Note: the PDK is modified. The flow below ran on ASAP7 with modified .lib files, in which the cells' delays, pin capacitances and power were randomly rescaled. The results are therefore not those of the original ASAP7. The other PDK files (.lef, .gds, wire RC) are unchanged.

[src/rtl/ram_rw_slave_pkg.sv]
// ram_rw_slave_pkg: shared constants, size codes, FSM states and helpers for ram_rw_slave
//   PC_START       default byte address of SRAM word 0
//   SIZE_B..SIZE_D access size codes carried on ram_rw_size
//   rws_state_e    responder FSM states
//   align_mask     address low bits that must be zero for a given size
//   bit_mask       byte write-enable mask expanded to a per-bit mask
package ram_rw_slave_pkg;
  localparam logic [63:0] PC_START = 64'h8000_0000;
  localparam logic [2:0] SIZE_B = 3'd0;
  localparam logic [2:0] SIZE_H = 3'd1;
  localparam logic [2:0] SIZE_W = 3'd2;
  localparam logic [2:0] SIZE_D = 3'd3;
  typedef enum logic [2:0] {
    RWS_IDLE   = 3'd0,
    RWS_WAIT   = 3'd1,
    RWS_ACCESS = 3'd2,
    RWS_CAPT   = 3'd3,
    RWS_DONE   = 3'd4
  } rws_state_e;
  function automatic logic [2:0] align_mask(input logic [2:0] size);
    return size == SIZE_B ? 3'b000 :
           size == SIZE_H ? 3'b001 :
           size == SIZE_W ? 3'b011 : 3'b111;
  endfunction
  function automatic logic [63:0] bit_mask(input logic [7:0] wmask);
    logic [63:0] m;
    m = '0;
    for (int i = 0; i < 8; i++) m[8*i +: 8] = {8{wmask[i]}};
    return m;
  endfunction
endpackage

[src/rtl/ram_rw_slave_if.sv]
// ram_rw_slave_if: core-side ram_rw request/response bundle
//   master modport: drives cen/wen/addr/wdata/wmask/size, sees ready/data/err
//   slave modport : the responder view (ram_rw_slave)
interface ram_rw_slave_if;
  logic        ram_rw_cen;
  logic        ram_rw_wen;
  logic [63:0] ram_rw_addr;
  logic [63:0] ram_rw_wdata;
  logic [7:0]  ram_rw_wmask;
  logic [2:0]  ram_rw_size;
  logic        ram_rw_ready;
  logic [63:0] ram_rw_data;
  logic        ram_rw_err;
  modport master (
    output ram_rw_cen, ram_rw_wen, ram_rw_addr, ram_rw_wdata, ram_rw_wmask, ram_rw_size,
    input  ram_rw_ready, ram_rw_data, ram_rw_err
  );
  modport slave (
    input  ram_rw_cen, ram_rw_wen, ram_rw_addr, ram_rw_wdata, ram_rw_wmask, ram_rw_size,
    output ram_rw_ready, ram_rw_data, ram_rw_err
  );
endinterface

[src/rtl/ram_rw_addr_chk.sv]
// ram_rw_addr_chk: combinational range/alignment check and SRAM word index computation
//   addr_i  byte address of the request
//   size_i  access size code
//   fault_o out-of-range, illegal size or misaligned access
//   idx_o   word index (addr - ADDR_BASE) >> 3, meaningful only when fault_o is low
module ram_rw_addr_chk
  import ram_rw_slave_pkg::*;
#(
  parameter logic [63:0] ADDR_BASE  = PC_START,
  parameter int          DEPTH_LOG2 = 16
) (
  input  logic [63:0]           addr_i,
  input  logic [2:0]            size_i,
  output logic                  fault_o,
  output logic [DEPTH_LOG2-1:0] idx_o
);
  localparam logic [63:0] SPAN = 64'd8 << DEPTH_LOG2;
  logic [63:0] off;
  // full 64-bit offset so the upper-bound compare sees addresses far past the SRAM
  assign off = addr_i - ADDR_BASE;
  assign fault_o = (addr_i < ADDR_BASE) || (off >= SPAN) || (size_i > SIZE_D) ||
                   (|(addr_i[2:0] & align_mask(size_i)));
  assign idx_o = off[DEPTH_LOG2+2:3];
endmodule

[src/rtl/ram_rw_slave.sv]
// ram_rw_slave: memory-side responder translating one ram_rw request at a time into a
//   word access on a synchronous single-port SRAM with 1-cycle read latency.
//   clk, rst_n     single rising-edge clock, asynchronous active-low reset
//   ram_rw         slave modport: cen/wen/addr/wdata/wmask/size in; ready/data/err out
//   sram_en_o      one-cycle enable in the ACCESS state
//   sram_wen_o     write enable (qualified by sram_en_o)
//   sram_idx_o     word index of the latched request
//   sram_wdata_o   latched write data
//   sram_bwmask_o  latched byte mask expanded to bits
//   sram_rdata_i   read data, valid the cycle after sram_en_o
module ram_rw_slave
  import ram_rw_slave_pkg::*;
#(
  parameter logic [63:0] ADDR_BASE  = PC_START,
  parameter int          DEPTH_LOG2 = 16,
  parameter int          LATENCY    = 0
) (
  input  logic                  clk,
  input  logic                  rst_n,
  ram_rw_slave_if.slave         ram_rw,
  output logic                  sram_en_o,
  output logic                  sram_wen_o,
  output logic [DEPTH_LOG2-1:0] sram_idx_o,
  output logic [63:0]           sram_wdata_o,
  output logic [63:0]           sram_bwmask_o,
  input  logic [63:0]           sram_rdata_i
);
  localparam logic [3:0] LAT_M1 = 4'(LATENCY == 0 ? 0 : LATENCY - 1);
  rws_state_e            state_q, state_d;
  logic [3:0]            cnt_q, cnt_d;
  logic                  wen_q, wen_d;
  logic [DEPTH_LOG2-1:0] idx_q, idx_d;
  logic [63:0]           wdata_q, wdata_d;
  logic [7:0]            wmask_q, wmask_d;
  logic [63:0]           data_q, data_d;
  logic                  ready_q, ready_d;
  logic                  err_q, err_d;
  logic                  chk_fault;
  logic [DEPTH_LOG2-1:0] chk_idx;
  ram_rw_addr_chk #(.ADDR_BASE(ADDR_BASE), .DEPTH_LOG2(DEPTH_LOG2)) u_chk (
    .addr_i (ram_rw.ram_rw_addr),
    .size_i (ram_rw.ram_rw_size),
    .fault_o(chk_fault),
    .idx_o  (chk_idx)
  );
  always_comb begin
    state_d = state_q;
    cnt_d   = cnt_q;
    wen_d   = wen_q;
    idx_d   = idx_q;
    wdata_d = wdata_q;
    wmask_d = wmask_q;
    data_d  = data_q;
    ready_d = 1'b0;
    err_d   = 1'b0;
    case (state_q)
      RWS_IDLE: if (ram_rw.ram_rw_cen) begin
        wen_d   = ram_rw.ram_rw_wen;
        idx_d   = chk_idx;
        wdata_d = ram_rw.ram_rw_wdata;
        wmask_d = ram_rw.ram_rw_wmask;
        cnt_d   = LAT_M1;
        state_d = chk_fault ? RWS_DONE : (LATENCY == 0 ? RWS_ACCESS : RWS_WAIT);
        // a fault completes straight away with cleared data
        ready_d = chk_fault;
        err_d   = chk_fault;
        data_d  = chk_fault ? '0 : data_q;
      end
      RWS_WAIT: begin
        state_d = cnt_q == 4'd0 ? RWS_ACCESS : RWS_WAIT;
        cnt_d   = cnt_q == 4'd0 ? cnt_q : cnt_q - 4'd1;
      end
      RWS_ACCESS: state_d = RWS_CAPT;
      RWS_CAPT: begin
        data_d  = wen_q ? data_q : sram_rdata_i;
        ready_d = 1'b1;
        state_d = RWS_DONE;
      end
      default: state_d = RWS_IDLE;
    endcase
  end
  always_ff @(posedge clk or negedge rst_n) begin
    if (!rst_n) begin
      state_q <= RWS_IDLE;
      cnt_q   <= '0;
      wen_q   <= 1'b0;
      idx_q   <= '0;
      wdata_q <= '0;
      wmask_q <= '0;
      data_q  <= '0;
      ready_q <= 1'b0;
      err_q   <= 1'b0;
    end else begin
      state_q <= state_d;
      cnt_q   <= cnt_d;
      wen_q   <= wen_d;
      idx_q   <= idx_d;
      wdata_q <= wdata_d;
      wmask_q <= wmask_d;
      data_q  <= data_d;
      ready_q <= ready_d;
      err_q   <= err_d;
    end
  end
  // enable is a pure state decode so reset removes it without waiting for a clock
  assign sram_en_o           = state_q == RWS_ACCESS;
  assign sram_wen_o          = sram_en_o & wen_q;
  assign sram_idx_o          = idx_q;
  assign sram_wdata_o        = wdata_q;
  assign sram_bwmask_o       = bit_mask(wmask_q);
  assign ram_rw.ram_rw_ready = ready_q;
  assign ram_rw.ram_rw_err   = err_q;
  assign ram_rw.ram_rw_data  = data_q;
endmodule

[src/flat_wrapper.sv]
// flat-port wrapper written by rule: the top's interface ports become plain ports
module ram_rw_slave_flat import ram_rw_slave_pkg::*;
#(
  parameter logic [63:0] ADDR_BASE  = PC_START,
  parameter int          DEPTH_LOG2 = 16,
  parameter int          LATENCY    = 0
)
  (clk, rst_n, sram_en_o, sram_wen_o, sram_idx_o, sram_wdata_o, sram_bwmask_o, sram_rdata_i, ram_rw_ram_rw_cen, ram_rw_ram_rw_wen, ram_rw_ram_rw_addr, ram_rw_ram_rw_wdata, ram_rw_ram_rw_wmask, ram_rw_ram_rw_size, ram_rw_ram_rw_ready, ram_rw_ram_rw_data, ram_rw_ram_rw_err);
  ram_rw_slave_if ram_rw_i ();
  input  logic clk;
  input  logic rst_n;
  output logic sram_en_o;
  output logic sram_wen_o;
  output logic [DEPTH_LOG2-1:0] sram_idx_o;
  output logic [63:0] sram_wdata_o;
  output logic [63:0] sram_bwmask_o;
  input  logic [63:0] sram_rdata_i;
  input wire logic [$bits(ram_rw_i.ram_rw_cen)-1:0] ram_rw_ram_rw_cen;
  input wire logic [$bits(ram_rw_i.ram_rw_wen)-1:0] ram_rw_ram_rw_wen;
  input wire logic [$bits(ram_rw_i.ram_rw_addr)-1:0] ram_rw_ram_rw_addr;
  input wire logic [$bits(ram_rw_i.ram_rw_wdata)-1:0] ram_rw_ram_rw_wdata;
  input wire logic [$bits(ram_rw_i.ram_rw_wmask)-1:0] ram_rw_ram_rw_wmask;
  input wire logic [$bits(ram_rw_i.ram_rw_size)-1:0] ram_rw_ram_rw_size;
  output wire logic [$bits(ram_rw_i.ram_rw_ready)-1:0] ram_rw_ram_rw_ready;
  output wire logic [$bits(ram_rw_i.ram_rw_data)-1:0] ram_rw_ram_rw_data;
  output wire logic [$bits(ram_rw_i.ram_rw_err)-1:0] ram_rw_ram_rw_err;
  assign ram_rw_i.ram_rw_cen = ram_rw_ram_rw_cen;
  assign ram_rw_i.ram_rw_wen = ram_rw_ram_rw_wen;
  assign ram_rw_i.ram_rw_addr = ram_rw_ram_rw_addr;
  assign ram_rw_i.ram_rw_wdata = ram_rw_ram_rw_wdata;
  assign ram_rw_i.ram_rw_wmask = ram_rw_ram_rw_wmask;
  assign ram_rw_i.ram_rw_size = ram_rw_ram_rw_size;
  assign ram_rw_ram_rw_ready = ram_rw_i.ram_rw_ready;
  assign ram_rw_ram_rw_data = ram_rw_i.ram_rw_data;
  assign ram_rw_ram_rw_err = ram_rw_i.ram_rw_err;
  ram_rw_slave #(.ADDR_BASE(ADDR_BASE), .DEPTH_LOG2(DEPTH_LOG2), .LATENCY(LATENCY)) u_core (.clk(clk), .rst_n(rst_n), .ram_rw(ram_rw_i), .sram_en_o(sram_en_o), .sram_wen_o(sram_wen_o), .sram_idx_o(sram_idx_o), .sram_wdata_o(sram_wdata_o), .sram_bwmask_o(sram_bwmask_o), .sram_rdata_i(sram_rdata_i));
endmodule
[config.mk]
export PLATFORM = asap7
export DESIGN_NAME = ram_rw_slave_flat
export DESIGN_NICKNAME = d
export VERILOG_FILES = /design/src/rtl/ram_rw_slave_pkg.sv /design/src/rtl/ram_rw_slave_if.sv /design/src/rtl/ram_rw_addr_chk.sv /design/src/rtl/ram_rw_slave.sv /design/src/flat_wrapper.sv
export SDC_FILE = /design/constraint.sdc
export NUM_CORES = 1
export LEC_CHECK = 0
export BUFFER_PORTS_ARGS = -buffer_cell BUFx3_ASAP7_75t_R
export CAP_MARGIN = 20
export CORE_MARGIN = 0.5
export CORE_UTILIZATION = 30
export CORNER = WC
export DETAILED_ROUTE_END_ITERATION = 12
export MAX_ROUTING_LAYER = M5
export PLACE_DENSITY_LB_ADDON = 0.1
export RECOVER_POWER = 100
export SLEW_MARGIN = 5
export SYNTH_ARGS = -nofsm -noshare
export SYNTH_HDL_FRONTEND = slang
export SYNTH_HIERARCHICAL = 1
export SYNTH_MINIMUM_KEEP_SIZE = 0
export SYNTH_SLANG_ARGS = --single-unit
export WC_NLDM_LIB_FILES = /design/modified/asap7sc7p5t_AO_RVT_SS_nldm_211120.lib /design/modified/asap7sc7p5t_INVBUF_RVT_SS_nldm_220122.lib /design/modified/asap7sc7p5t_OA_RVT_SS_nldm_211120.lib /design/modified/asap7sc7p5t_SIMPLE_RVT_SS_nldm_211120.lib /design/modified/asap7sc7p5t_SEQ_RVT_SS_nldm_220123.lib
[constraint.sdc]
# times in ps, capacitances in fF
create_clock -name clk -period 3110 [get_ports clk]
set_input_delay 466.5 -clock clk [delete_from_list [all_inputs] [get_ports clk]]
set_output_delay 466.5 -clock clk [all_outputs]
set_load 5 [all_outputs]
[asap7_excerpts/config.mk]
# Some lines of asap7/config.mk
# The design's config.mk overrides what is set with ?=.
export DONT_USE_CELLS          = *x1p*_ASAP7* *xp*_ASAP7*
export DONT_USE_CELLS          += SDF* ICG*
export IO_PLACER_H             ?= M4
export IO_PLACER_V             ?= M5
export MIN_ROUTING_LAYER       ?= M2
export MIN_CLK_ROUTING_LAYER   ?= M4
export MAX_ROUTING_LAYER       ?= M7
[asap7_excerpts/tech.lef]
# Some lines of asap7/lef/asap7_tech_1x_201209.lef
LAYER M2
  TYPE ROUTING ;
  DIRECTION HORIZONTAL ;
  WIDTH 0.018 ;
  PITCH 0.045 0.036 ;
END M2
LAYER M3
  TYPE ROUTING ;
  DIRECTION VERTICAL ;
  PITCH 0.036 ;
  WIDTH 0.018 ;
END M3
LAYER M4
  TYPE ROUTING ;
  DIRECTION HORIZONTAL ;
  PITCH 0.048 ;
  WIDTH 0.024 ;
END M4
LAYER M5
  TYPE ROUTING ;
  DIRECTION VERTICAL ;
  PITCH 0.048 ;
  WIDTH 0.024 ;
END M5
LAYER M6
  TYPE ROUTING ;
  DIRECTION HORIZONTAL ;
  PITCH 0.064 ;
  WIDTH 0.032 ;
END M6
LAYER M7
  TYPE ROUTING ;
  DIRECTION VERTICAL ;
  PITCH 0.064 ;
  WIDTH 0.032 ;
  TYPE ROUTING ;
  DIRECTION VERTICAL ;
END M7
# Some lines of asap7/lef/asap7sc7p5t_28_R_1x_220121a.lef
SITE asap7sc7p5t
  CLASS CORE ;
  SIZE 0.054 BY 0.270 ;
END asap7sc7p5t
[asap7_excerpts/setRC.tcl]
# Some lines of asap7/setRC.tcl
# Resistance in kohm and capacitance in fF, per um of wire. Final timing uses extracted values instead.
set_layer_rc -layer M2 -resistance 4.62311E-02 -capacitance 1.84542E-01
set_layer_rc -layer M3 -resistance 3.63251E-02 -capacitance 1.53955E-01
set_layer_rc -layer M4 -resistance 2.03083E-02 -capacitance 1.89434E-01
set_layer_rc -layer M5 -resistance 1.93005E-02 -capacitance 1.71593E-01
set_layer_rc -layer M6 -resistance 1.18619E-02 -capacitance 1.76146E-01
set_layer_rc -layer M7 -resistance 1.25311E-02 -capacitance 1.47030E-01
set_wire_rc -signal -resistance 3.23151E-02 -capacitance 1.73323E-01
set_wire_rc -clock -resistance 5.13971E-02 -capacitance 1.44549E-01
[asap7_excerpts/modified/cells.lib]
/* Modified .lib (not the original ASAP7 values) */
/* Excerpt of the modified library that the flow read. It holds, for a selection of cell families,
   the type with the most instances after synthesis (run 1). It also covers part of the worst setup
   path after synthesis (run 1). Delay tables are given for some arcs of that path, cut to the rows
   and columns near its slews and loads. Where several tables fit an arc's edges, the slowest sets
   its delay; tables that set no delay on this path are left out. The other tables are samples, cut
   to their first index points. Units and nominal conditions, the same in each file, are given once.
   Everything else is left out. */
/* /design/modified/asap7sc7p5t_AO_RVT_SS_nldm_211120.lib (modified) */
library (asap7sc7p5t_AO_RVT_SS_nldm_211120) {
  delay_model : table_lookup;
  capacitive_load_unit (1,ff);
  leakage_power_unit : "1pW";
  time_unit : "1ps";
  voltage_unit : "1V";
  input_threshold_pct_fall : 50;
  input_threshold_pct_rise : 50;
  nom_voltage : 0.63;
  output_threshold_pct_fall : 50;
  output_threshold_pct_rise : 50;
  slew_lower_threshold_pct_fall : 10;
  slew_lower_threshold_pct_rise : 10;
  slew_upper_threshold_pct_fall : 90;
  slew_upper_threshold_pct_rise : 90;
  lu_table_template (delay_template_7x7_x1) {
    variable_1 : input_net_transition;
    variable_2 : total_output_net_capacitance;
  }
  power_lut_template (power_template_7x7_x1) {
    variable_1 : input_transition_time;
    variable_2 : total_output_net_capacitance;
  }
  cell (AO21x1_ASAP7_75t_R) {
    area : 0.08748;
    leakage_power () {
      value : 1324.32;
    }
    pin (Y) {
      direction : output;
      function : "(A1 * A2) + (B)";
      internal_power () {
        related_pin : "B";
        when : "(!A1 * !A2)";
        rise_power (power_template_7x7_x1) {
          index_1 ("5, 10, 20");
          index_2 ("0.72, 1.44");
          values ( \
            "0.0933012, 0.0963619", \
            "0.0905985, 0.0937777", \
            "0.0856295, 0.0884424" \
          );
        }
      }
    }
    pin (A1) {
      direction : input;
      capacitance : 0.591682;
    }
    pin (A2) {
      direction : input;
      capacitance : 0.60749;
    }
    pin (B) {
      direction : input;
      capacitance : 0.608512;
    }
  }
  cell (AO32x1_ASAP7_75t_R) {
    area : 0.11664;
    pin (Y) {
      direction : output;
      function : "(A1 * A2 * A3) + (B1 * B2)";
      timing () {
        related_pin : "B1";
        timing_sense : positive_unate;
        timing_type : combinational;
        when : "(A1 * A2 * !A3 * B2)";
        cell_fall (delay_template_7x7_x1) {
          index_1 ("40, 80");
          index_2 ("0.72, 1.44, 2.88");
          values ( \
            "75.5348, 83.1066, 95.6422", \
            "91.6331, 99.428, 112.141" \
          );
        }
      }
    }
    pin (A1) {
      direction : input;
      capacitance : 0.537025;
    }
    pin (A2) {
      direction : input;
      capacitance : 0.440282;
    }
    pin (A3) {
      direction : input;
      capacitance : 0.495827;
    }
    pin (B1) {
      direction : input;
      capacitance : 0.477701;
    }
    pin (B2) {
      direction : input;
      capacitance : 0.429058;
    }
  }
}
/* /design/modified/asap7sc7p5t_INVBUF_RVT_SS_nldm_220122.lib (modified) */
library (asap7sc7p5t_INVBUF_RVT_SS_nldm_211120) {
  lu_table_template (delay_template_7x7_x1) {
    variable_1 : input_net_transition;
    variable_2 : total_output_net_capacitance;
  }
  cell (BUFx2_ASAP7_75t_R) {
    area : 0.0729;
    leakage_power () {
      value : 754.36;
    }
    pin (Y) {
      direction : output;
      function : "A";
    }
    pin (A) {
      direction : input;
      capacitance : 0.511565;
    }
  }
  cell (BUFx6f_ASAP7_75t_R) {
    area : 0.1458;
    pin (Y) {
      direction : output;
      function : "A";
      timing () {
        related_pin : "A";
        timing_sense : positive_unate;
        timing_type : combinational;
        cell_fall (delay_template_7x7_x1) {
          index_1 ("40, 80");
          index_2 ("5.76, 11.52");
          values ( \
            "52.7799, 60.3615", \
            "66.8038, 74.8378" \
          );
        }
      }
    }
    pin (A) {
      direction : input;
      capacitance : 1.13043;
    }
  }
  cell (INVx1_ASAP7_75t_R) {
    area : 0.04374;
    leakage_power () {
      value : 367.722;
    }
    pin (Y) {
      direction : output;
      function : "!A";
      timing () {
        related_pin : "A";
        timing_sense : negative_unate;
        timing_type : combinational;
        cell_rise (delay_template_7x7_x1) {
          index_1 ("5, 10, 20");
          index_2 ("0.72, 1.44");
          values ( \
            "15.0034, 22.0812", \
            "17.6753, 24.8019", \
            "22.9671, 30.2435" \
          );
        }
      }
    }
    pin (A) {
      direction : input;
      capacitance : 0.648218;
    }
  }
}
/* /design/modified/asap7sc7p5t_OA_RVT_SS_nldm_211120.lib (modified) */
library (asap7sc7p5t_OA_RVT_SS_nldm_211120) {
  lu_table_template (delay_template_7x7_x1) {
    variable_1 : input_net_transition;
    variable_2 : total_output_net_capacitance;
  }
  cell (OA21x2_ASAP7_75t_R) {
    area : 0.10206;
    leakage_power () {
      value : 2071.41;
    }
    pin (Y) {
      direction : output;
      function : "(A1 * B) + (A2 * B)";
      timing () {
        related_pin : "A1";
        timing_sense : positive_unate;
        timing_type : combinational;
        cell_rise (delay_template_7x7_x1) {
          index_1 ("5, 10, 20");
          index_2 ("1.44, 2.88");
          values ( \
            "38.3506, 45.7194", \
            "40.2951, 47.674", \
            "44.6795, 52.0233" \
          );
        }
      }
    }
    pin (A1) {
      direction : input;
      capacitance : 0.784898;
    }
    pin (A2) {
      direction : input;
      capacitance : 0.830674;
    }
    pin (B) {
      direction : input;
      capacitance : 0.81336;
    }
  }
}
/* /design/modified/asap7sc7p5t_SIMPLE_RVT_SS_nldm_211120.lib (modified) */
library (asap7sc7p5t_SIMPLE_RVT_SS_nldm_211120) {
  lu_table_template (delay_template_7x7_x1) {
    variable_1 : input_net_transition;
    variable_2 : total_output_net_capacitance;
  }
  power_lut_template (power_template_7x7_x1) {
    variable_1 : input_transition_time;
    variable_2 : total_output_net_capacitance;
  }
  cell (AND2x2_ASAP7_75t_R) {
    area : 0.08748;
    leakage_power () {
      value : 1445.41;
    }
    pin (Y) {
      direction : output;
      function : "(A * B)";
      timing () {
        related_pin : "A";
        timing_sense : positive_unate;
        timing_type : combinational;
        cell_rise (delay_template_7x7_x1) {
          index_1 ("5, 10");
          index_2 ("1.44, 2.88, 5.76");
          values ( \
            "47.5971, 57.1408, 73.9502", \
            "49.9956, 59.5347, 76.3558" \
          );
        }
      }
      internal_power () {
        related_pin : "B";
        rise_power (power_template_7x7_x1) {
          index_1 ("5, 10, 20");
          index_2 ("1.44, 2.88, 5.76");
          values ( \
            "0.138848, 0.144898, 0.150271", \
            "0.13715, 0.142799, 0.148319", \
            "0.133599, 0.138831, 0.144043" \
          );
        }
      }
    }
    pin (A) {
      direction : input;
      capacitance : 0.456446;
    }
    pin (B) {
      direction : input;
      capacitance : 0.500196;
    }
  }
  cell (NAND2x1_ASAP7_75t_R) {
    area : 0.08748;
    leakage_power () {
      value : 428.358;
    }
    pin (Y) {
      direction : output;
      function : "(!A) + (!B)";
    }
    pin (A) {
      direction : input;
      capacitance : 0.943397;
    }
    pin (B) {
      direction : input;
      capacitance : 0.942933;
    }
  }
  cell (NAND2x2_ASAP7_75t_R) {
    area : 0.1458;
    pin (Y) {
      direction : output;
      function : "(!A) + (!B)";
      timing () {
        related_pin : "B";
        timing_sense : negative_unate;
        timing_type : combinational;
        cell_rise (delay_template_7x7_x1) {
          index_1 ("10, 20, 40");
          index_2 ("5.76, 11.52");
          values ( \
            "35.4226, 58.5411", \
            "39.7987, 62.9751", \
            "48.9612, 72.0067" \
          );
        }
      }
    }
    pin (A) {
      direction : input;
      capacitance : 1.82704;
    }
    pin (B) {
      direction : input;
      capacitance : 1.94917;
    }
  }
  cell (NOR2x1_ASAP7_75t_R) {
    area : 0.08748;
    leakage_power () {
      value : 811.518;
    }
    pin (Y) {
      direction : output;
      function : "(!A * !B)";
      timing () {
        related_pin : "A";
        timing_sense : negative_unate;
        timing_type : combinational;
        cell_rise (delay_template_7x7_x1) {
          index_1 ("5, 10");
          index_2 ("0.72, 1.44, 2.88");
          values ( \
            "17.2914, 23.0576, 34.4639", \
            "19.3152, 25.1241, 36.5774" \
          );
        }
      }
    }
    pin (A) {
      direction : input;
      capacitance : 1.10004;
    }
    pin (B) {
      direction : input;
      capacitance : 1.11812;
    }
  }
  cell (OR2x2_ASAP7_75t_R) {
    area : 0.08748;
    pin (Y) {
      direction : output;
      function : "(A) + (B)";
      timing () {
        related_pin : "A";
        timing_sense : positive_unate;
        timing_type : combinational;
        cell_fall (delay_template_7x7_x1) {
          index_1 ("40, 80");
          index_2 ("2.88, 5.76");
          values ( \
            "76.2108, 89.5492", \
            "88.6938, 102.257" \
          );
        }
      }
    }
    pin (A) {
      direction : input;
      capacitance : 0.548719;
    }
    pin (B) {
      direction : input;
      capacitance : 0.564712;
    }
  }
  cell (OR3x1_ASAP7_75t_R) {
    area : 0.08748;
    leakage_power () {
      value : 576.835;
    }
    pin (Y) {
      direction : output;
      function : "(A) + (B) + (C)";
      timing () {
        related_pin : "B";
        timing_sense : positive_unate;
        timing_type : combinational;
        cell_fall (delay_template_7x7_x1) {
          index_1 ("20, 40, 80");
          index_2 ("0.72, 1.44");
          values ( \
            "70.2539, 78.7547", \
            "76.9566, 85.4799", \
            "88.5046, 97.3704" \
          );
        }
      }
    }
    pin (A) {
      direction : input;
      capacitance : 0.637048;
    }
    pin (B) {
      direction : input;
      capacitance : 0.592647;
    }
    pin (C) {
      direction : input;
      capacitance : 0.593252;
    }
  }
  cell (OR3x2_ASAP7_75t_R) {
    area : 0.10206;
    pin (Y) {
      direction : output;
      function : "(A) + (B) + (C)";
      timing () {
        related_pin : "A";
        timing_sense : positive_unate;
        timing_type : combinational;
        cell_fall (delay_template_7x7_x1) {
          index_1 ("40, 80, 160");
          index_2 ("2.88, 5.76");
          values ( \
            "101.123, 116.731", \
            "118.485, 134.047", \
            "144.122, 160.473" \
          );
        }
      }
    }
    pin (A) {
      direction : input;
      capacitance : 0.637698;
    }
    pin (B) {
      direction : input;
      capacitance : 0.590162;
    }
    pin (C) {
      direction : input;
      capacitance : 0.624423;
    }
  }
  cell (OR5x1_ASAP7_75t_R) {
    area : 0.11664;
    pin (Y) {
      direction : output;
      function : "(A) + (B) + (C) + (D) + (E)";
      timing () {
        related_pin : "E";
        timing_sense : positive_unate;
        timing_type : combinational;
        cell_fall (delay_template_7x7_x1) {
          index_1 ("5, 10, 20, 40");
          index_2 ("1.44, 2.88, 5.76, 11.52");
          values ( \
            "119.704, 136.944, 164.708, 212.388", \
            "121.5, 138.746, 166.537, 214.135", \
            "124.424, 141.635, 169.465, 217.08", \
            "129.166, 146.423, 174.219, 221.86" \
          );
        }
      }
    }
    pin (A) {
      direction : input;
      capacitance : 0.560347;
    }
    pin (B) {
      direction : input;
      capacitance : 0.504297;
    }
    pin (C) {
      direction : input;
      capacitance : 0.502505;
    }
    pin (D) {
      direction : input;
      capacitance : 0.50399;
    }
    pin (E) {
      direction : input;
      capacitance : 0.547137;
    }
  }
  cell (TIEHIx1_ASAP7_75t_R) {
    area : 0.04374;
    leakage_power () {
      value : 0.58683;
    }
    pin (H) {
      direction : output;
      function : "1";
    }
  }
}
/* /design/modified/asap7sc7p5t_SEQ_RVT_SS_nldm_220123.lib (modified) */
library (asap7sc7p5t_SEQ_RVT_SS_nldm_220123) {
  lu_table_template (delay_template_7x7) {
    variable_1 : input_net_transition;
    variable_2 : total_output_net_capacitance;
  }
  power_lut_template (passive_power_template_7x1) {
    variable_1 : input_transition_time;
  }
  cell (DFFASRHQNx1_ASAP7_75t_R) {
    area : 0.37908;
    leakage_power () {
      value : 2642.9;
    }
    pin (QN) {
      direction : output;
      function : "IQN";
      timing () {
        related_pin : "CLK";
        timing_sense : non_unate;
        timing_type : rising_edge;
        cell_rise (delay_template_7x7) {
          index_1 ("5, 10");
          index_2 ("0.72, 1.44, 2.88");
          values ( \
            "87.4769, 96.9086, 112.548", \
            "89.6136, 99.0624, 114.698" \
          );
        }
      }
    }
    pin (CLK) {
      direction : input;
      capacitance : 0.663992;
      internal_power () {
        when : "(!D * !RESETN * !SETN * !QN)";
        rise_power (passive_power_template_7x1) {
          index_1 ("5, 10, 20");
          values ( \
            "0.278071, 0.276012, 0.27275" \
          );
        }
      }
    }
    pin (D) {
      direction : input;
      capacitance : 0.807551;
    }
    pin (RESETN) {
      direction : input;
      capacitance : 1.07716;
    }
    pin (SETN) {
      direction : input;
      capacitance : 1.57041;
    }
    ff (IQN,IQNN) {
      clear : "!SETN";
      clocked_on : "CLK";
      next_state : "!D";
      preset : "!RESETN";
    }
  }
}
The following results are with the modified .lib, not the original.
# ---- The excerpt's cells in the synthesized netlist (run 1)
# cell_type n total_area_um2
set synth_cells_by_type {}
lappend synth_cells_by_type {INVx1 165 7.217}
lappend synth_cells_by_type {DFFASRHQNx1 162 61.411}
lappend synth_cells_by_type {AO21x1 108 9.448}
lappend synth_cells_by_type {BUFx2 101 7.363}
lappend synth_cells_by_type {AND2x2 92 8.048}
lappend synth_cells_by_type {OR3x1 16 1.400}
lappend synth_cells_by_type {OR2x2 9 0.787}
lappend synth_cells_by_type {OR5x1 8 0.933}
lappend synth_cells_by_type {OA21x2 7 0.714}
lappend synth_cells_by_type {NOR2x1 7 0.612}
lappend synth_cells_by_type {NAND2x1 2 0.175}
lappend synth_cells_by_type {BUFx6f 1 0.146}
lappend synth_cells_by_type {NAND2x2 1 0.146}
lappend synth_cells_by_type {AO32x1 1 0.117}
lappend synth_cells_by_type {OR3x2 1 0.102}
lappend synth_cells_by_type {TIEHIx1 1 0.044}
lappend synth_cells_by_type {{types not in the excerpt (11)} 160 16.548}
lappend synth_cells_by_type {{all cells} 842 115.211}

# ---- Cell delays on the worst setup path before layout (run 1)
# OpenSTA, ideal clock, no wires.
dict set report synth_launch {
  path_type {input to register}
  input_arrival_ps 466.5
}
# cell_type arc edges input_transition_ps load_cap_fF cell_delay_ps
set synth_arcs {}
lappend synth_arcs {OR5x1 {E -> Y} {fall -> fall} 0.0 2.91 135.4}
lappend synth_arcs {OR3x2 {A -> Y} {fall -> fall} 75.9 4.64 126.2}
lappend synth_arcs {OR2x2 {A -> Y} {fall -> fall} 62.1 3.11 84.2}
lappend synth_arcs {OR3x1 {B -> Y} {fall -> fall} 41.4 1.29 84.2}
lappend synth_arcs {AO221x1 {A2 -> Y} {fall -> fall} 38.2 0.55 72.4}
lappend synth_arcs {OR5x1 {E -> Y} {fall -> fall} 25.2 1.57 127.2}
lappend synth_arcs {AO32x1 {B1 -> Y} {fall -> fall} 54.8 1.64 90.9}
lappend synth_arcs {BUFx6f {A -> Y} {fall -> fall} 40.3 8.83 56.9}
lappend synth_arcs {NAND2x2 {B -> Y} {fall -> rise} 30.4 5.99 45.5}
lappend synth_arcs {BUFx3 {A -> Y} {rise -> rise} 69.8 6.09 70.9}
lappend synth_arcs {AO21x2 {A2 -> Y} {rise -> rise} 48.9 0.81 57.7}
dict set report synth_capture {
  arrival_ps 1418.1
  t_required_ps 3066.4
  path_slack_ps 1648.3
}

The following results are with the modified .lib, not the original.
==> flow_summary.json, run 1 <==
{
  "cts_inserted_buffers": 17,
  "fin_ws_ps": 1169,
  "htreeDepth": 4,
  "async_flop_share_pct": 100,
  "synth.area.top_cells": "DFFASRHQNx1 53%, AO21x1 8.2%, AND2x2 7.0%, BUFx2 6.4%, INVx1 6.3%",
  "place_ws_ps": 1279,
  "grt_pass1_vias": 8721,
  "clockBufferDepth": 2,
  "rsz0062_at_grt": "no",
  "maxCapViolCount": 0,
  "port_buffers": 418,
  "grt_max_degree": 90,
  "ant_nets": 0,
  "wl_per_cell_um": 2.00,
  "diodes": 0,
  "fill_cells": 2155,
  "cts.repair.resized": 0,
  "cts_setup_buffers": 0,
  "hold-worst-slack_ps": 124,
  "fin_setup_tns_ps": 0,
  "std_cell_rows": 72,
  "synth_area_leader_cell": "DFFASRHQNx1",
  "yosys.cell_types.count": 27,
  "violations": "slew limit",
  "synth_warnings": 34,
  "grt_pass1_wl_mm": 4.52,
  "hold_viol": 0,
  "finalCritPeriodShare_pct": 62.4,
  "vias_per_cell": 6.11,
  "cp_num_buf_inv": 2,
  "initial_utilization_pct": 30.3,
  "p_leak_nw": 972,
  "end_kind": "flip-flop",
  "remaining_drc_errors": 0,
  "core_area_sq_um": 380,
  "syn_avg_cell_area_sq_um": 0.137,
  "synthToLayoutAreaGrowth_pct": 35.6,
  "clock_skew_ps": 12.7,
  "routed_wl_mm": 2.98,
  "path_cells": "BUFx2 > OR5x1 > OR3x1 > OR2x2 > OR3x1 > AO221x1 > OR5x1 > AO32x1 > NAND2x1 > BUFx2 > AO21x2",
  "clock_latency_ps": 184,
  "synthesis.instances": 842,
  "relSlewSlack_pct": -80.0,
  "worstHoldPathType": "reg -> reg",
  "cp_top_family": "simple AND/OR/NAND/NOR gates",
  "max_freq_mhz": 515,
  "fp.dieW_um": 20.6,
  "cts_tree": "built",
  "yosysTopAreaCellShare_pct": 53.3,
  "ys_seq_area_share_pct": 53.3,
  "die_height_um": 20.6,
  "cp-start-kind": "input pin",
  "nets": 1540,
  "syn_area_sq_um": 115,
  "num_vias": 9107,
  "arrival_ps": 2071,
  "design.portCount": 419,
  "run_status": "finished with violations",
  "crit_required_ps": 3240,
  "cp_max_fo": 38,
  "drive_above_1_share_pct": 46.4,
  "synth_ff_type": "DFFASRHQNx1",
  "setup_viol": 0,
  "gp_congestion": 0.610,
  "cp_slowest_cell": "NAND2x1",
  "path_class": "in -> reg",
  "synth_seq_cells": 162,
  "p_per_area_nw_per_um2": 934,
  "cts.hold.buffers_added": 0,
  "ir_drop_uv": 391,
  "max_stage_delay_ps": 304,
  "tightestPinTransition_ps": 576,
  "finalCriticalPeriod_ps": 1941,
  "dr.pass1.iters": 4,
  "drt_iter0_drc": 213,
  "grt_overflow": 0,
  "cts_sinks": 162,
  "maxSlewViolCount": 240,
  "cts_root_buf": "BUFx4",
  "clk_pin_slew_ps": 41,
  "hpwl_mm": 2.16,
  "dieArea_sq_um": 424,
  "track_usage_pct": 11.0
}
## layout make-up
| cell class | instances | area, sq um | share of cell area (%) |
|---|---|---|---|
| inverters | 165 | 7.22 | 4.62 |
| flip-flops and latches | 162 | 61.4 | 39.3 |
| repair buffers | 431 | 34.6 | 22.1 |
| tie cells | 162 | 7.09 | 4.54 |
| well taps | 144 | 4.20 | 2.69 |
| multi-input cells | 394 | 37.2 | 23.8 |
| clock inverters | 15 | 1.11 | 0.709 |
| clock buffers | 17 | 3.37 | 2.16 |
## stage by stage
stage / cells / cell area, sq um / power [W] / utilization (%)
2_1_floorplan: 1003 / 122 / 0.0000799 / -
3_3_place_gp: 1456 / 155 / 0.0000981 / 40.8
3_5_place_dp: 1456 / 155 / 0.0000981 / 40.8
4_1_cts: 1488 / 160 / 0.000151 / 42.0
5_1_grt: 1490 / 156 / 0.000150 / 41.1
6_report: 1490 / 156 / 0.000146 / 41.1
## synth_stat cells (5+ instances only)
cell / number
INVx1: 165
DFFASRHQNx1: 162
AO21x1: 108
BUFx2: 101
AND2x2: 92
AND4x1: 67
AO21x2: 50
OR3x1: 16
BUFx3: 13
OR4x1: 10
OR2x2: 9
AND3x1: 8
OR5x1: 8
NOR2x1: 7
OA21x2: 7
BUFx4f: 5
## power breakdown
group / switching [W] / total, W / internal, W / leakage (nW)
combinational: 0.0000236 / 0.0000426 / 0.0000182 / 711
clock: 0.0000242 / 0.0000531 / 0.0000288 / 36.3
sequential: 0.00000110 / 0.0000503 / 0.0000489 / 224
## cells by family (layout without fill, tap and decap cells)
logic type             count (synthesis)  after routing  synth area share (%)
and+or+nand+nor                      221            221                  18.0
DFF                                  162            162                  53.3
buffers and inverters                285            628                  14.3
AOI/OAI and AO/OA                    173            173                  14.4
other                                  1            162                0.0380
## state kept, by name, summed over array words and instances, names as in the netlist
register / cells
u_core/ram_rw.ram_rw_err: 1
u_core/wmask_q: 8
u_core/wen_q: 1
u_core/ram_rw.ram_rw_data: 64
u_core/ram_rw.ram_rw_ready: 1
u_core/sram_idx_o: 16
u_core/cnt_q: 4
u_core/sram_wdata_o: 64
u_core/state_q: 3
## layer usage
layer	GRT usage [%]	wire length, um	vias to the layer above
M5	4.72	233	0
M7	-	0	-
M4	3.58	274	245
M1	-	-	3457
M3	15.4	1340	640
M6	-	0	0
M2	18.2	1140	4765
## cell usage in the layout, fill, tap and decap left out, types with 8 or more instances in the layout
master / n
TIEHIx1: 162
BUFx10: 16
AND2x2: 92
AND4x1: 67
OR3x1: 17
AO21x2: 50
BUFx2: 224
DFFASRHQNx1: 162
INVx1: 166
OR2x2: 9
AO21x1: 108
AND3x1: 8
BUFx3: 204
OR5x1: 8
OR4x1: 10
## final timing paths
check                                                    from                                        end  slack, ps  cells after the start
worst max-delay path                   ram_rw_ram_rw_addr[31]  u_core/ram_rw.ram_rw_data[31]$_DFFE_PN0P_       1169                     11
worst min register to register    u_core/cnt_q[3]$_DFFE_PN0P_                u_core/cnt_q[3]$_DFFE_PN0P_        124                      1
worst max register to register  u_core/state_q[1]$_DFFE_PN0P_  u_core/ram_rw.ram_rw_data[31]$_DFFE_PN0P_       1956                      5
min in group asynchronous                               rst_n        u_core/sram_wdata_o[49]$_DFFE_PN0P_        405                      1
worst min-delay path              u_core/cnt_q[3]$_DFFE_PN0P_                u_core/cnt_q[3]$_DFFE_PN0P_        124                      1
max in group asynchronous                               rst_n  u_core/ram_rw.ram_rw_data[22]$_DFFE_PN0P_       1672                      4
Power figures use the tool's default switching activity.
==> run 2: changes to the inputs <==
- clock period: 3110 -> 1590 ps (I/O delays scaled with it)
The following results are with the modified .lib, not the original.
==> flow_summary.json, run 2 (synthesis results as in run 1) <==
{
  "run_status": "finished with violations",
  "violations": "slew limit",
  "cts.repair.resized": 0,
  "crit_required_ps": 1750,
  "fin_setup_tns_ps": 0,
  "max_stage_delay_ps": 195,
  "p_seq_share_pct": 34.1,
  "layoutNonFillerInstCount": 1491,
  "htreeDepth": 4,
  "cp_num_buf_inv": 2,
  "p_int_w": 0.000189,
  "vias_per_cell": 6.12,
  "sw_frac_of_total_pct": 34.0,
  "num_vias": 9128,
  "holdPathStages": 2,
  "path_class": "in -> reg",
  "cts_sinks": 162,
  "r2r-start": "u_core/state_q[2]$_DFFE_PN0P_",
  "relSlewSlack_pct": -94.8,
  "grt_pass1_vias": 8682,
  "rsz0062_at_grt": "no",
  "arrival_ps": 1459,
  "std_cell_rows": 72,
  "layout_common_cells": "225 x BUFx2, 204 x BUFx3, 166 x INVx1, 162 x DFFASRHQNx1, 162 x TIEHIx1",
  "switchingPower_w": 0.0000982,
  "hp-start": "ram_rw_ram_rw_wdata[46]",
  "path_cells": "BUFx2 > OR5x1 > OR3x1 > OR2x2 > OR3x1 > AO221x1 > OR5x1 > AO32x2 > BUFx2 > AND4x1 > AO21x2",
  "tightestPinTransition_ps": 623,
  "nets": 1541,
  "dieArea_sq_um": 424,
  "grt_pass1_wl_mm": 4.60,
  "routed_wl_mm": 3.00,
  "fill_cells": 2086,
  "synthToLayoutAreaGrowth_pct": 36.3,
  "wl_per_cell_um": 2.01,
  "maxCapViolCount": 0,
  "cp_slowest_cell": "BUFx2",
  "drt_iter0_drc": 180,
  "use_m2_pct": 18.6,
  "port_buffers": 418,
  "hpwl_mm": 2.18,
  "dpl.cell_count": 1459,
  "clock_skew_ps": 14.3,
  "fp.dieW_um": 20.6,
  "p_per_area_nw_per_um2": 1840,
  "cts_setup_buffers": 0,
  "hold_viol": 0,
  "clock_latency_ps": 186,
  "finalCriticalPeriod_ps": 1299,
  "drive_above_1_share_pct": 46.6,
  "cts_inserted_buffers": 17,
  "pwr-share-clk_pct": 37.2,
  "finalPower_w": 0.000289,
  "cp_max_fo": 64,
  "ir_drop_uv": 761,
  "dr.pass1.iters": 4,
  "cts_tree": "built",
  "cp-start-kind": "input pin",
  "ant_nets": 0,
  "cp_top_family": "simple AND/OR/NAND/NOR gates",
  "reg2reg_depth": 5,
  "clk_pin_slew_ps": 40,
  "setup_viol": 0,
  "maxSlewViolCount": 423,
  "finalCritPeriodShare_pct": 81.7,
  "max_freq_mhz": 770,
  "track_usage_pct": 11.1,
  "diodes": 0,
  "pwr-share-comb_pct": 28.8,
  "initial_utilization_pct": 30.3,
  "grt_max_degree": 76,
  "design.portCount": 419,
  "layout_commonest_cell": "BUFx2",
  "clockBufferDepth": 2,
  "p_leak_nw": 976,
  "hold_end": "u_core/sram_wdata_o[46]$_DFFE_PN0P_",
  "grt_overflow": 0,
  "cts_root_buf": "BUFx4",
  "worstHoldPathType": "in -> reg",
  "remaining_drc_errors": 0,
  "die_height_um": 20.6,
  "end_kind": "flip-flop",
  "grt.m4_usage_pct": 3.54,
  "r2r-end": "u_core/sram_idx_o[7]$_DFFE_PN0P_",
  "core_area_sq_um": 380,
  "r2r_slack_ps": 560,
  "cts.hold.buffers_added": 0,
  "m3_usage_pct": 15.0,
  "top_usage_layer": "M2",
  "gp_congestion": 0.609
}
==> run 2: cell types whose count changed in the layout (fill, tap and decap cells not counted), sizes merged <==
cell,before,now
INV,180,178
BUF,448,449
CKINVDC,0,2
==> run 2: final cells by class <==
| type | instances | area [sq um] | share of cell area [%] |
|---|---|---|---|
| Tie cell | 162 | 7.09 | 4.51 |
| Tap cell | 144 | 4.20 | 2.67 |
| Inverter | 165 | 7.22 | 4.60 |
| Timing Repair Buffer | 432 | 34.7 | 22.1 |
| Sequential cell | 162 | 61.4 | 39.1 |
| Clock buffer | 17 | 3.37 | 2.15 |
| Clock inverter | 15 | 1.75 | 1.11 |
| Multi-Input combinational cell | 394 | 37.3 | 23.8 |
==> run 2: worst reg2reg max path, delay by kind of cell (launching register included) <==
| family | cells | stage delay [ps] |
|---|---|---|
| AOI/OAI and AO/OA | 1 | 53 |
| buffers and inverters | 2 | 386 |
| DFF | 1 | 199 |
| and+or+nand+nor | 2 | 345 |
==> run 2: stage by stage <==
stage | hold slack [ps] | worst slack, ps | instance area (sq um) | util [%]
3_3_place_gp | 123 | 246 | 155 | 40.9
6_report | 96.5 | 291 | 157 | 41.3
3_5_place_dp | 122 | 235 | 155 | 40.9
4_1_cts | 38.7 | 425 | 161 | 42.3
5_1_grt | 78.5 | 272 | 157 | 41.3
2_1_floorplan | 116 | 356 | 122 | -
==> run 2: how the worst max path moves through the flow <==
stage	from	to	slack [ps]	cells past startpoint
5_1_grt	ram_rw_ram_rw_addr[31]	u_core/ram_rw.ram_rw_data[26]$_DFFE_PN0P_	272	11
3_3_place_gp	ram_rw_ram_rw_addr[31]	u_core/ram_rw.ram_rw_data[17]$_DFFE_PN0P_	246	11
3_5_place_dp	ram_rw_ram_rw_addr[31]	u_core/ram_rw.ram_rw_data[19]$_DFFE_PN0P_	235	11
2_1_floorplan	ram_rw_ram_rw_addr[31]	u_core/ram_rw.ram_rw_data[13]$_DFFE_PN0P_	356	11
4_1_cts	ram_rw_ram_rw_addr[31]	u_core/ram_rw.ram_rw_data[15]$_DFFE_PN0P_	425	11
6_report	ram_rw_ram_rw_addr[31]	u_core/ram_rw.ram_rw_data[17]$_DFFE_PN0P_	291	11
==> run 2: routing by layer <==
| metal | part of all wire (%) | wire (um) |
|---|---|---|
| M6 | 0 | 0 |
| M7 | 0 | 0 |
| M3 | 44 | 1320 |
| M2 | 38 | 1130 |
| M5 | 8.6 | 257 |
| M4 | 9.8 | 293 |
==> run 2: power by group through the flow <==
stage	Clock, W	Combinational, W	Sequential, W
CTS	0.000109	0.0000906	0.0000982
global placement	0	0.0000903	0.000101
global route	0.000113	0.0000863	0.0000986
floorplan	0	0.0000551	0.000100
finish	0.000107	0.0000830	0.0000983
detailed placement	0	0.0000904	0.000101
==> run 3: changes to the inputs <==
- clock period: 1590 -> 1139 ps (I/O delays scaled with it)
The following results are with the modified .lib, not the original.
==> flow_summary.json, run 3 (synthesis results as in run 1) <==
{
  "hold_viol": 0,
  "layout_common_cells": "233 x BUFx2, 205 x BUFx3, 165 x INVx1, 162 x DFFASRHQNx1, 162 x TIEHIx1",
  "cp_top_family": "simple AND/OR/NAND/NOR gates",
  "remaining_drc_errors": 0,
  "max_freq_mhz": 957,
  "max_stage_delay_ps": 122,
  "hold-worst-slack_ps": 30.5,
  "finalCritPeriodShare_pct": 91.8,
  "ir_drop_uv": 1110,
  "drive_above_1_share_pct": 47.1,
  "vias_per_cell": 6.04,
  "r2r_slack_ps": 229,
  "layout_commonest_cell": "BUFx2",
  "diodes": 0,
  "htreeDepth": 4,
  "switchingPower_w": 0.000137,
  "pwr-share-comb_pct": 28.9,
  "std_cell_rows": 72,
  "routed_wl_mm": 3.00,
  "grt_pass1_wl_mm": 4.63,
  "arrival_ps": 1179,
  "p_int_w": 0.000265,
  "run_status": "finished with violations",
  "fill_cells": 2177,
  "cp_max_fo": 19,
  "design.portCount": 419,
  "cts_setup_buffers": 0,
  "die_height_um": 20.6,
  "maxCapViolCount": 0,
  "fp.dieW_um": 20.6,
  "gp_congestion": 0.614,
  "path_cells": "BUFx2 > OR5x1 > OR3x1 > OR2x2 > OR3x1 > AO221x1 > OR5x1 > AO32x2 > NAND2x2 > BUFx2 > AO21x2",
  "clock_skew_ps": 13.1,
  "grt_pass1_vias": 8805,
  "cts_sinks": 162,
  "reg2reg_depth": 4,
  "cts_root_buf": "BUFx4",
  "wl_per_cell_um": 2.00,
  "cp-start-kind": "input pin",
  "p_leak_nw": 982,
  "pwr-share-clk_pct": 37.2,
  "end_kind": "flip-flop",
  "cts_inserted_buffers": 17,
  "ant_nets": 0,
  "hp-start": "ram_rw_ram_rw_wdata[46]",
  "clockBufferDepth": 2,
  "port_buffers": 418,
  "violations": "slew limit",
  "p_seq_share_pct": 34.0,
  "cts_tree": "built",
  "drt_iter0_drc": 157,
  "maxSlewViolCount": 240,
  "grt_overflow": 0,
  "hold_end": "u_core/sram_wdata_o[46]$_DFFE_PN0P_",
  "tightestPinTransition_ps": 657,
  "cp_slowest_cell": "OR5x1",
  "r2r-end": "u_core/wmask_q[4]$_DFFE_PN0P_",
  "multi_input_area_sq_um": 37.3,
  "nets": 1552,
  "rsz0062_at_grt": "no",
  "path_class": "in -> reg",
  "initial_utilization_pct": 30.3,
  "hpwl_mm": 2.20,
  "final_util_pct": 41.6,
  "clk_pin_slew_ps": 40,
  "core_area_sq_um": 380,
  "seq_area_sq_um": 61.4,
  "clock_latency_ps": 184,
  "place_ws_ps": -27.7,
  "place_area_sq_um": 156,
  "sw_frac_of_total_pct": 34.0,
  "setup_viol": 0,
  "r2r-start": "u_core/state_q[2]$_DFFE_PN0P_",
  "cp_num_buf_inv": 2,
  "finalInstanceArea_sq_um": 158,
  "finalCriticalPeriod_ps": 1045,
  "relSlewSlack_pct": -105,
  "dr.pass1.iters": 4,
  "fin_ws_ps": 93.7,
  "dieArea_sq_um": 424,
  "num_vias": 9079,
  "p_per_area_nw_per_um2": 2550,
  "worstHoldPathType": "in -> reg",
  "crit_required_ps": 1273,
  "grt_max_degree": 91,
  "holdPathStages": 2,
  "synthToLayoutAreaGrowth_pct": 37.2,
  "track_usage_pct": 11.2
}
## run 3: metal layers
layer  up-vias  GRT usage, %  routed length (um)
M1        3481             -                   -
M2        4757          18.3                1140
M3         588          15.2                1310
M4         253          4.76                 317
M5           0          4.67                 234
M6           0             -                   0
M7           -             -                   0
## run 3: final cells by class
type / instances / share of cell area (%)
timing repair buffer: 443 / 22.5
clock inverter: 15 / 1.24
sequential: 162 / 38.8
inverter: 165 / 4.56
tie: 162 / 4.48
multi-input combinational: 394 / 23.6
clock buffer: 17 / 2.13
tap: 144 / 2.66
## run 3: how the worst max path moves through the flow
stage / start / end / slack, ps / depth (start not counted)
6_report: ram_rw_ram_rw_addr[34] / u_core/ram_rw.ram_rw_data[58]$_DFFE_PN0P_ / 94 / 11
5_1_grt: ram_rw_ram_rw_addr[34] / u_core/ram_rw.ram_rw_data[46]$_DFFE_PN0P_ / 74 / 11
4_1_cts: ram_rw_ram_rw_addr[34] / u_core/ram_rw.ram_rw_data[20]$_DFFE_PN0P_ / 161 / 11
3_5_place_dp: ram_rw_ram_rw_addr[34] / u_core/ram_rw.ram_rw_data[15]$_DFFE_PN0P_ / -28 / 11
3_3_place_gp: ram_rw_ram_rw_addr[34] / u_core/ram_rw.ram_rw_data[22]$_DFFE_PN0P_ / -12 / 11
2_1_floorplan: ram_rw_ram_rw_addr[34] / u_core/ram_rw.ram_rw_data[13]$_DFFE_PN0P_ / -16 / 11
## run 3: power by group through the flow
stage	sequential [W]	combinational, W	clock (W)
floorplan	0.000140	0.0000773	0
global placement	0.000140	0.000126	0
detailed placement	0.000141	0.000126	0
CTS	0.000137	0.000127	0.000152
global route	0.000137	0.000121	0.000157
finish	0.000137	0.000116	0.000150
## run 3: what timing repair did
action,CTS,global route
hold buffers,1,0
resized for setup,0,0
endpoints found under the hold margin,43,0
## run 3: stage by stage
| stage | TNS, ps | cells | power, W |
|---|---|---|---|
| finish | 0 | 1502 | 0.000403 |
| global route | 0 | 1502 | 0.000415 |
| floorplan | -975 | 1003 | 0.000217 |
| global placement | -426 | 1469 | 0.000267 |
| CTS | 0 | 1502 | 0.000416 |
| detailed placement | -1484 | 1469 | 0.000267 |
